[src/rtl/branch_unit_if.sv]
// Decode/fetch-facing signal bundle of branch_unit: instruction and ALU inputs, redirect handshake and status.
interface branch_unit_if #(
  parameter int PC_W    = 12,
  parameter int DATA_W  = 16,
  parameter int INSTR_W = 16
);
  logic               en_branch;
  logic [INSTR_W-1:0] instruction;
  logic [PC_W-1:0]    link_pc;
  logic               alu_valid;
  logic [DATA_W-1:0]  alu_result;
  logic               redirect_ready;
  logic               redirect_valid;
  logic [PC_W-1:0]    redirect_pc;
  logic               busy;
  logic               is_branch;
  logic               flags_valid;
  logic               ras_underflow;

  modport master (
    output en_branch, instruction, link_pc, alu_valid, alu_result, redirect_ready,
    input  redirect_valid, redirect_pc, busy, is_branch, flags_valid, ras_underflow
  );

  modport slave (
    input  en_branch, instruction, link_pc, alu_valid, alu_result, redirect_ready,
    output redirect_valid, redirect_pc, busy, is_branch, flags_valid, ras_underflow
  );
endinterface

[src/rtl/branch_unit.sv]
// Branch resolution unit: registered Z/N flags with forwarding, branch decode and a registered PC redirect.
// Optional macro BRANCH_RAS_EN adds CALL/RET through a circular return-address stack.
module branch_unit #(
  parameter int PC_W      = 12,
  parameter int DATA_W    = 16,
  parameter int INSTR_W   = 16,
  parameter int RAS_DEPTH = 4
) (
  input  logic         clk,
  input  logic         rst,
  branch_unit_if.slave bus
);
  typedef enum logic {IDLE, REDIRECT} state_e;
  typedef enum logic [1:0] {C_EQZ, C_NEZ, C_NEG, C_ALWAYS} cond_e;

  localparam int TGT_W = INSTR_W - 4;

  state_e          state_q, state_d;
  logic            z_q, n_q, flags_valid_q;
  logic [PC_W-1:0] redirect_pc_q, pc_d;
  logic            load_pc;
  logic [1:0]      op;
  cond_e           cond;
  logic            accept, z_eff, n_eff, fv_eff, cond_true, take_branch;
  logic [PC_W-1:0] target;
  logic            is_call, is_ret, ras_underflow_q;
  logic [PC_W-1:0] ret_pc;

  assign op     = bus.instruction[1:0];
  assign cond   = cond_e'(bus.instruction[3:2]);
  assign accept = bus.en_branch & (state_q == IDLE);

  // An ALU result arriving in the same cycle as the branch overrides the registered flags.
  assign fv_eff = flags_valid_q | bus.alu_valid;
  assign z_eff  = bus.alu_valid ? (bus.alu_result == '0) : z_q;
  assign n_eff  = bus.alu_valid ? bus.alu_result[DATA_W-1] : n_q;

  if (TGT_W >= PC_W) begin : g_trunc
    assign target = bus.instruction[PC_W+3:4];
  end else begin : g_zext
    assign target = {{(PC_W-TGT_W){1'b0}}, bus.instruction[INSTR_W-1:4]};
  end

  always_comb begin
    cond_true = 1'b0;
    unique case (cond)
      C_EQZ:    cond_true = fv_eff & z_eff;
      C_NEZ:    cond_true = fv_eff & ~z_eff;
      C_NEG:    cond_true = fv_eff & n_eff;
      C_ALWAYS: cond_true = 1'b1;
    endcase
  end

  assign take_branch = (op == 2'd2) & cond_true;

`ifdef BRANCH_RAS_EN
  localparam int PTR_W = $clog2(RAS_DEPTH);
  localparam int CNT_W = $clog2(RAS_DEPTH + 1);
  localparam logic [CNT_W-1:0] CNT_FULL = CNT_W'(RAS_DEPTH);

  logic [PC_W-1:0]  ras_mem [RAS_DEPTH];
  logic [PTR_W-1:0] ptr_q;
  logic [CNT_W-1:0] cnt_q;
  logic             ras_push, ras_pop, ras_empty;

  assign is_call   = (op == 2'd3) & (bus.instruction[3:2] == 2'd0);
  assign is_ret    = (op == 2'd3) & (bus.instruction[3:2] == 2'd1);
  assign ras_push  = accept & is_call;
  assign ras_pop   = accept & is_ret;
  assign ras_empty = (cnt_q == '0);
  // ptr_q names the next free slot; wrapping it overwrites the oldest entry when full.
  assign ret_pc    = ras_empty ? '0 : ras_mem[ptr_q - PTR_W'(1)];

  always_ff @(posedge clk) begin
    if (rst) begin
      ptr_q           <= '0;
      cnt_q           <= '0;
      ras_underflow_q <= 1'b0;
    end else begin
      ras_underflow_q <= ras_pop & ras_empty;
      if (ras_push) begin
        ptr_q <= ptr_q + PTR_W'(1);
        if (cnt_q != CNT_FULL) cnt_q <= cnt_q + CNT_W'(1);
      end else if (ras_pop && !ras_empty) begin
        ptr_q <= ptr_q - PTR_W'(1);
        cnt_q <= cnt_q - CNT_W'(1);
      end
    end
  end

  // NOTE: stack storage is deliberately not reset; count alone marks which entries are valid.
  always_ff @(posedge clk) begin
    if (ras_push) ras_mem[ptr_q] <= bus.link_pc;
  end
`else
  logic unused_ras;

  assign is_call         = 1'b0;
  assign is_ret          = 1'b0;
  assign ret_pc          = '0;
  assign ras_underflow_q = 1'b0;
  assign unused_ras      = ^{bus.link_pc, (RAS_DEPTH > 1)};
`endif

  // NOTE: every combinational output gets a default first so no path can infer a latch.
  always_comb begin
    state_d = state_q;
    load_pc = 1'b0;
    pc_d    = target;
    unique case (state_q)
      IDLE: begin
        if (accept && (take_branch || is_call || is_ret)) begin
          state_d = REDIRECT;
          load_pc = 1'b1;
          pc_d    = is_ret ? ret_pc : target;
        end
      end
      REDIRECT: begin
        if (bus.redirect_ready) state_d = IDLE;
      end
    endcase
  end

  // NOTE: registers use non-blocking assignments so every flop samples pre-edge values.
  always_ff @(posedge clk) begin
    if (rst) begin
      state_q       <= IDLE;
      redirect_pc_q <= '0;
      z_q           <= 1'b0;
      n_q           <= 1'b0;
      flags_valid_q <= 1'b0;
    end else begin
      state_q <= state_d;
      if (load_pc) redirect_pc_q <= pc_d;
      if (bus.alu_valid) begin
        z_q           <= (bus.alu_result == '0);
        n_q           <= bus.alu_result[DATA_W-1];
        flags_valid_q <= 1'b1;
      end
    end
  end

  assign bus.redirect_valid = (state_q == REDIRECT);
  assign bus.busy           = (state_q == REDIRECT);
  assign bus.redirect_pc    = redirect_pc_q;
  assign bus.is_branch      = (op == 2'd2);
  assign bus.flags_valid    = flags_valid_q;
  assign bus.ras_underflow  = ras_underflow_q;
endmodule

[src/flat_wrapper.sv]
// flat-port wrapper written by rule: the top's interface ports become plain ports
module branch_unit_flat 
#(
  parameter int PC_W      = 12,
  parameter int DATA_W    = 16,
  parameter int INSTR_W   = 16,
  parameter int RAS_DEPTH = 4
)
  (clk, rst, bus_en_branch, bus_instruction, bus_link_pc, bus_alu_valid, bus_alu_result, bus_redirect_ready, bus_redirect_valid, bus_redirect_pc, bus_busy, bus_is_branch, bus_flags_valid, bus_ras_underflow);
  branch_unit_if #(.PC_W(PC_W), .DATA_W(DATA_W), .INSTR_W(INSTR_W)) bus_i ();
  input  logic clk;
  input  logic rst;
  input wire logic [$bits(bus_i.en_branch)-1:0] bus_en_branch;
  input wire logic [$bits(bus_i.instruction)-1:0] bus_instruction;
  input wire logic [$bits(bus_i.link_pc)-1:0] bus_link_pc;
  input wire logic [$bits(bus_i.alu_valid)-1:0] bus_alu_valid;
  input wire logic [$bits(bus_i.alu_result)-1:0] bus_alu_result;
  input wire logic [$bits(bus_i.redirect_ready)-1:0] bus_redirect_ready;
  output wire logic [$bits(bus_i.redirect_valid)-1:0] bus_redirect_valid;
  output wire logic [$bits(bus_i.redirect_pc)-1:0] bus_redirect_pc;
  output wire logic [$bits(bus_i.busy)-1:0] bus_busy;
  output wire logic [$bits(bus_i.is_branch)-1:0] bus_is_branch;
  output wire logic [$bits(bus_i.flags_valid)-1:0] bus_flags_valid;
  output wire logic [$bits(bus_i.ras_underflow)-1:0] bus_ras_underflow;
  assign bus_i.en_branch = bus_en_branch;
  assign bus_i.instruction = bus_instruction;
  assign bus_i.link_pc = bus_link_pc;
  assign bus_i.alu_valid = bus_alu_valid;
  assign bus_i.alu_result = bus_alu_result;
  assign bus_i.redirect_ready = bus_redirect_ready;
  assign bus_redirect_valid = bus_i.redirect_valid;
  assign bus_redirect_pc = bus_i.redirect_pc;
  assign bus_busy = bus_i.busy;
  assign bus_is_branch = bus_i.is_branch;
  assign bus_flags_valid = bus_i.flags_valid;
  assign bus_ras_underflow = bus_i.ras_underflow;
  branch_unit #(.PC_W(PC_W), .DATA_W(DATA_W), .INSTR_W(INSTR_W), .RAS_DEPTH(RAS_DEPTH)) u_core (.clk(clk), .rst(rst), .bus(bus_i));
endmodule
[config.mk]
export PLATFORM = asap7
export DESIGN_NAME = branch_unit_flat
export DESIGN_NICKNAME = d
export VERILOG_FILES = /design/src/rtl/branch_unit_if.sv /design/src/rtl/branch_unit.sv /design/src/flat_wrapper.sv
export SDC_FILE = /design/constraint.sdc
export NUM_CORES = 1
export LEC_CHECK = 0
export BUFFER_PORTS_ARGS = -buffer_cell BUFx2_ASAP7_75t_R
export CAP_MARGIN = 20
export CORE_UTILIZATION = 41
export CORNER = WC
export CTS_CLUSTER_SIZE = 20
export DETAILED_ROUTE_END_ITERATION = 12
export PLACE_DENSITY_LB_ADDON = 0.15
export SETUP_SLACK_MARGIN = 5.0
export SLEW_MARGIN = 20
export SYNTH_ARGS = -nofsm -noshare
export SYNTH_HDL_FRONTEND = slang
export SYNTH_SLANG_ARGS = --single-unit
[constraint.sdc]
# times in ps, capacitances in fF
create_clock -name clk -period 540 [get_ports clk]
set_input_delay 108 -clock clk [delete_from_list [all_inputs] [get_ports clk]]
set_output_delay 108 -clock clk [all_outputs]
set_load 2 [all_outputs]
==> tab_implementation.tex <==
\begin{tabular}{lr}
\hline
Metric & Value \\
\hline
\multicolumn{2}{l}{\textbf{STA}} \\
\quad Shortest clock period the worst path allows after layout & between 400 and 500 ps \\
\quad Final Hold Viols & 0 \\
\quad Final setup vio count & 0 \\
\quad Worst Skew & 2.98 ps \\
\quad Slew @ Worst Pin & 193 ps \\
\quad Total Neg Setup Slack & 0 ps \\
\quad Setup repair after global routing missed its margin & false \\
\quad Share of the cycle needed by the critical path after routing & 80.9\% \\
\quad Top achievable clock speed & 2290 MHz \\
\quad Number of slew-limit violations in the final report & 0 \\
\quad Tightest hold margin & 62.9 ps \\
\quad Worst rel slew slack & 39.6\% \\
\multicolumn{2}{l}{\textbf{Worst setup path}} \\
\quad Cell depth of the worst setup path & 6 \\
\quad Element type at the critical path start & input port \\
\quad Signal arrival time at the worst endpoint & 480 ps \\
\quad Depth of the most critical reg-to-reg path & 5 \\
\quad Buf+Inv Stages, Crit Path & 1 \\
\quad Required time at the endpoint of the critical path & 583 ps \\
\quad Slowest stage cell on the critical path & NOR3x1 \\
\quad Family of cells with the greatest summed delay on the critical path & simple AND/OR/NAND/NOR gates \\
\quad CP max FO & 12 \\
\quad Peak per-stage delay on the critical path & roughly 92 ps \\
\quad WS Path Type & input port to register \\
\quad Nature of the critical path endpoint & register \\
\quad Critical Path, Cell by Cell & BUFx2, OR4x1, OR3x1, AND2x2, NOR3x1, AO211x2 \\
\multicolumn{2}{l}{\textbf{Power}} \\
\quad Static power due to leakage & 276 nW \\
\quad Worst IR drop on VDD & 0.000691 V \\
\quad Reg power frac & between 40 and 50\% \\
\quad Internal power summed over all cells & 0.0432 mW \\
\quad Clk network pwr share & between 20\% and 30\% \\
\quad Switching Fraction & 30.9\% \\
\quad Logic gate share of total power & just under 30\% \\
\quad Switching power & just under 0.02 mW \\
\quad Pwr/cell area & 2700 nW/um\^{}2 \\
\quad Final Total Pwr & $\sim$0.063 mW \\
\multicolumn{2}{l}{\textbf{Clocking}} \\
\quad Clock transition time at the flip-flop clock pins of the worst setup and hold paths & 42 ps \\
\quad Clock tree from TritonCTS & built \\
\quad Clock root buffer & BUFx2 \\
\quad Sinks on the clock net & 16 \\
\quad Count of buffers added by post-CTS timing repair for setup & 0 \\
\quad Number of buffers inserted during clock tree synthesis & 3 \\
\quad Maximum buffer depth of the clock tree & 2 \\
\quad Clock latency at the later pin of the worst-skew pair & 63 ps \\
\quad H-tree Lvls & 1 \\
\quad Cts hold-fix bufs & 0 \\
\quad Post-CTS sizing & 0 \\
\multicolumn{2}{l}{\textbf{Cells and area}} \\
\quad Total inserted antenna cells & 0 \\
\quad Share of post-route cells with drive strength above 1 & 58.4\% \\
\quad Utilization of the core after routing & 53.8\% \\
\quad Nets & 236 \\
\quad Area growth from synthesis to layout & 25.2\% \\
\quad Area of the multi-input gates & 12.1 sq um \\
\quad Register Area & 4.67 sq um \\
\quad Final instance area & 23.3 sq um \\
\quad Most common cell after layout, fill and taps aside & BUFx2 \\
\quad Fill cell count & 250 \\
\quad Top library cells by usage in the layout, fill and taps aside & BUFx2, INVx1, DFFHQNx1 \\
\multicolumn{2}{l}{\textbf{Route}} \\
\quad Routed wirelength normalized by instance count & approximately 1.8 microns \\
\quad Total length of routed wires & $\sim$410 microns \\
\quad Sum of M4 wire segment lengths after detailed routing & between 40 and 50 microns \\
\quad Detailed-routing wirelength on M2 & 148 microns \\
\quad Number of vias per cell & 6.26 \\
\quad Antenna-violating nets left & 0 \\
\quad Vias after detailed routing & 1458 \\
\quad Count of routing violations after the opening detailed-route iteration & 25 \\
\quad First drt pass iteration count & 2 \\
\quad Number of remaining DRC errors & 0 \\
\quad Routed wire length on M3 & 191 microns \\
\multicolumn{2}{l}{\textbf{Die}} \\
\quad Count of boundary I/O pins & 66 \\
\quad Placeable core region & about 43 sq um \\
\quad Die Wd & 8.74 microns \\
\quad Die Y-Extent & 8.74 microns \\
\quad Standard-cell rows & 24 \\
\quad Area enclosed by the die boundary & approximately 76 sq um \\
\quad Starting Density & roughly 43\% \\
\multicolumn{2}{l}{\textbf{Placement}} \\
\quad Count of input and output buffers & 52 \\
\quad Placed cell area & roughly 23 sq um \\
\quad Last weighted congestion value of the routability-driven placer & 0.537 \\
\quad HPWL Detailed & 322 microns \\
\multicolumn{2}{l}{\textbf{Yosys}} \\
\quad Yosys Warn Count & 1 \\
\quad Synthesized netlist net count & between 150 and 200 \\
\quad Synth top area share & 25.0\% \\
\quad Top cell type by total area after synthesis & DFFHQNx1 \\
\quad Syn Area/Cell & 0.135 sq um \\
\quad Fraction of registers with async set or reset after synthesis & 0\% \\
\quad Sequential share of the synthesized area & 25.0\% \\
\quad Most used flip-flop cell after synthesis & DFFHQNx1 \\
\quad Area of the mapped netlist & 18.6 sq um \\
\quad Top area cells in the synthesized netlist & DFFHQNx1, AO211x2, OA31x2 \\
\quad Distinct cell type count of the synthesized netlist & 25 \\
\quad Cells after synthesis & 138 \\
\quad Register bit count reported by yosys & 16 \\
\multicolumn{2}{l}{\textbf{Global routing}} \\
\quad Pin count of the biggest net entering global routing & 25 \\
\quad Global-route usage over all layers & around 6.8\% \\
\quad First-pass GRT wire length & 674 microns \\
\quad Number of global-route vias before repair & 1542 \\
\quad Final global-route overflow total & 0 \\
\multicolumn{2}{l}{\textbf{Min path}} \\
\quad Type of the worst min-delay path & input port to register \\
\quad Number of cells on the worst hold path & 2 \\
\multicolumn{2}{l}{\textbf{Status}} \\
\quad Result of the run & completed \\
\multicolumn{2}{l}{\textbf{Flow run}} \\
\quad MaxCap Viol Count & 0 \\
\hline
\end{tabular}
==> through the flow <==
| stage | setup slack [ps] | cells |
|---|---|---|
| after detailed placement | 27.6 | 230 |
| after CTS | 102 | 233 |
| after global placement | 28.3 | 230 |
| after floorplan | 108 | 138 |
| after global routing | 89.8 | 233 |
| final | 103 | 233 |
==> sequential cells by signal, indices dropped and copies added (netlist names) <==
register / count
u_core.bus.redirect_pc: 12
u_core.bus.busy: 1
u_core.bus.flags_valid: 1
u_core.n_q: 1
u_core.z_q: 1
==> per-layer routing <==
metal  track usage [%]  share of wire [%]  vias up
M7                   0                  0        -
M6                   0                  0        0
M5                2.41                5.9        0
M4                3.91                 11       26
M3                13.3                 47       95
M2                13.4                 36      742
M1                   -                  -      595
==> cells by family (layout without fill, tap and decap cells) <==
kind of cell           count (synthesis)  in the layout  synth area share [%]
buffers and inverters                 31             78                  10.0
other                                  1              1                 0.235
and+or+nand+nor                       46             46                  23.6
AOI/OAI and AO/OA                     44             44                  41.1
DFF                                   16             16                  25.0
==> cells in the mapped netlist (all sizes together), types with 12 or more instances <==
library cell	n
DFFHQN	16
NOR2	16
AND2	14
AO32	12
AO211	12
INV	18
BUF	13
OA31	12
==> final cells by class <==
type | instances | share of cell area [%]
repair buffers | 57 | 17.8
multi-input cells | 90 | 51.7
well taps | 48 | 6.00
clock buffers | 3 | 0.937
flip-flops and latches | 16 | 20.0
tie cells | 1 | 0.187
inverters | 18 | 3.37
==> worst paths after layout <==
kind	from	slack (ps)	end
worst max register to register	u_core.z_q	105	u_core.bus.redirect_pc[11]
worst min-delay path	rst	63	u_core.z_q
worst max-delay path	bus_alu_result[15]	103	u_core.bus.redirect_pc[4]
worst min register to register	u_core.bus.redirect_pc[6]	117	u_core.bus.redirect_pc[6]
==> worst reg2reg max path, delay by kind of cell, from the launching register on <==
kind / cells / stage delay (ps)
AO/OA/AOI/OAI: 3 / 189
AND/OR/NAND/NOR: 2 / 140
flip-flops: 1 / 87
==> power groups by stage <==
stage / combinational (mW) / sequential [mW] / clock [mW]
after detailed placement: 0.0188 / 0.0323 / 0
final: 0.0187 / 0.0312 / 0.0130
after global routing: 0.0196 / 0.0313 / 0.0139
after global placement: 0.0186 / 0.0323 / 0
after CTS: 0.0188 / 0.0312 / 0.0133
after floorplan: 0.0123 / 0.0322 / 0
No activity file was read; power rests on OpenSTA's default activity.
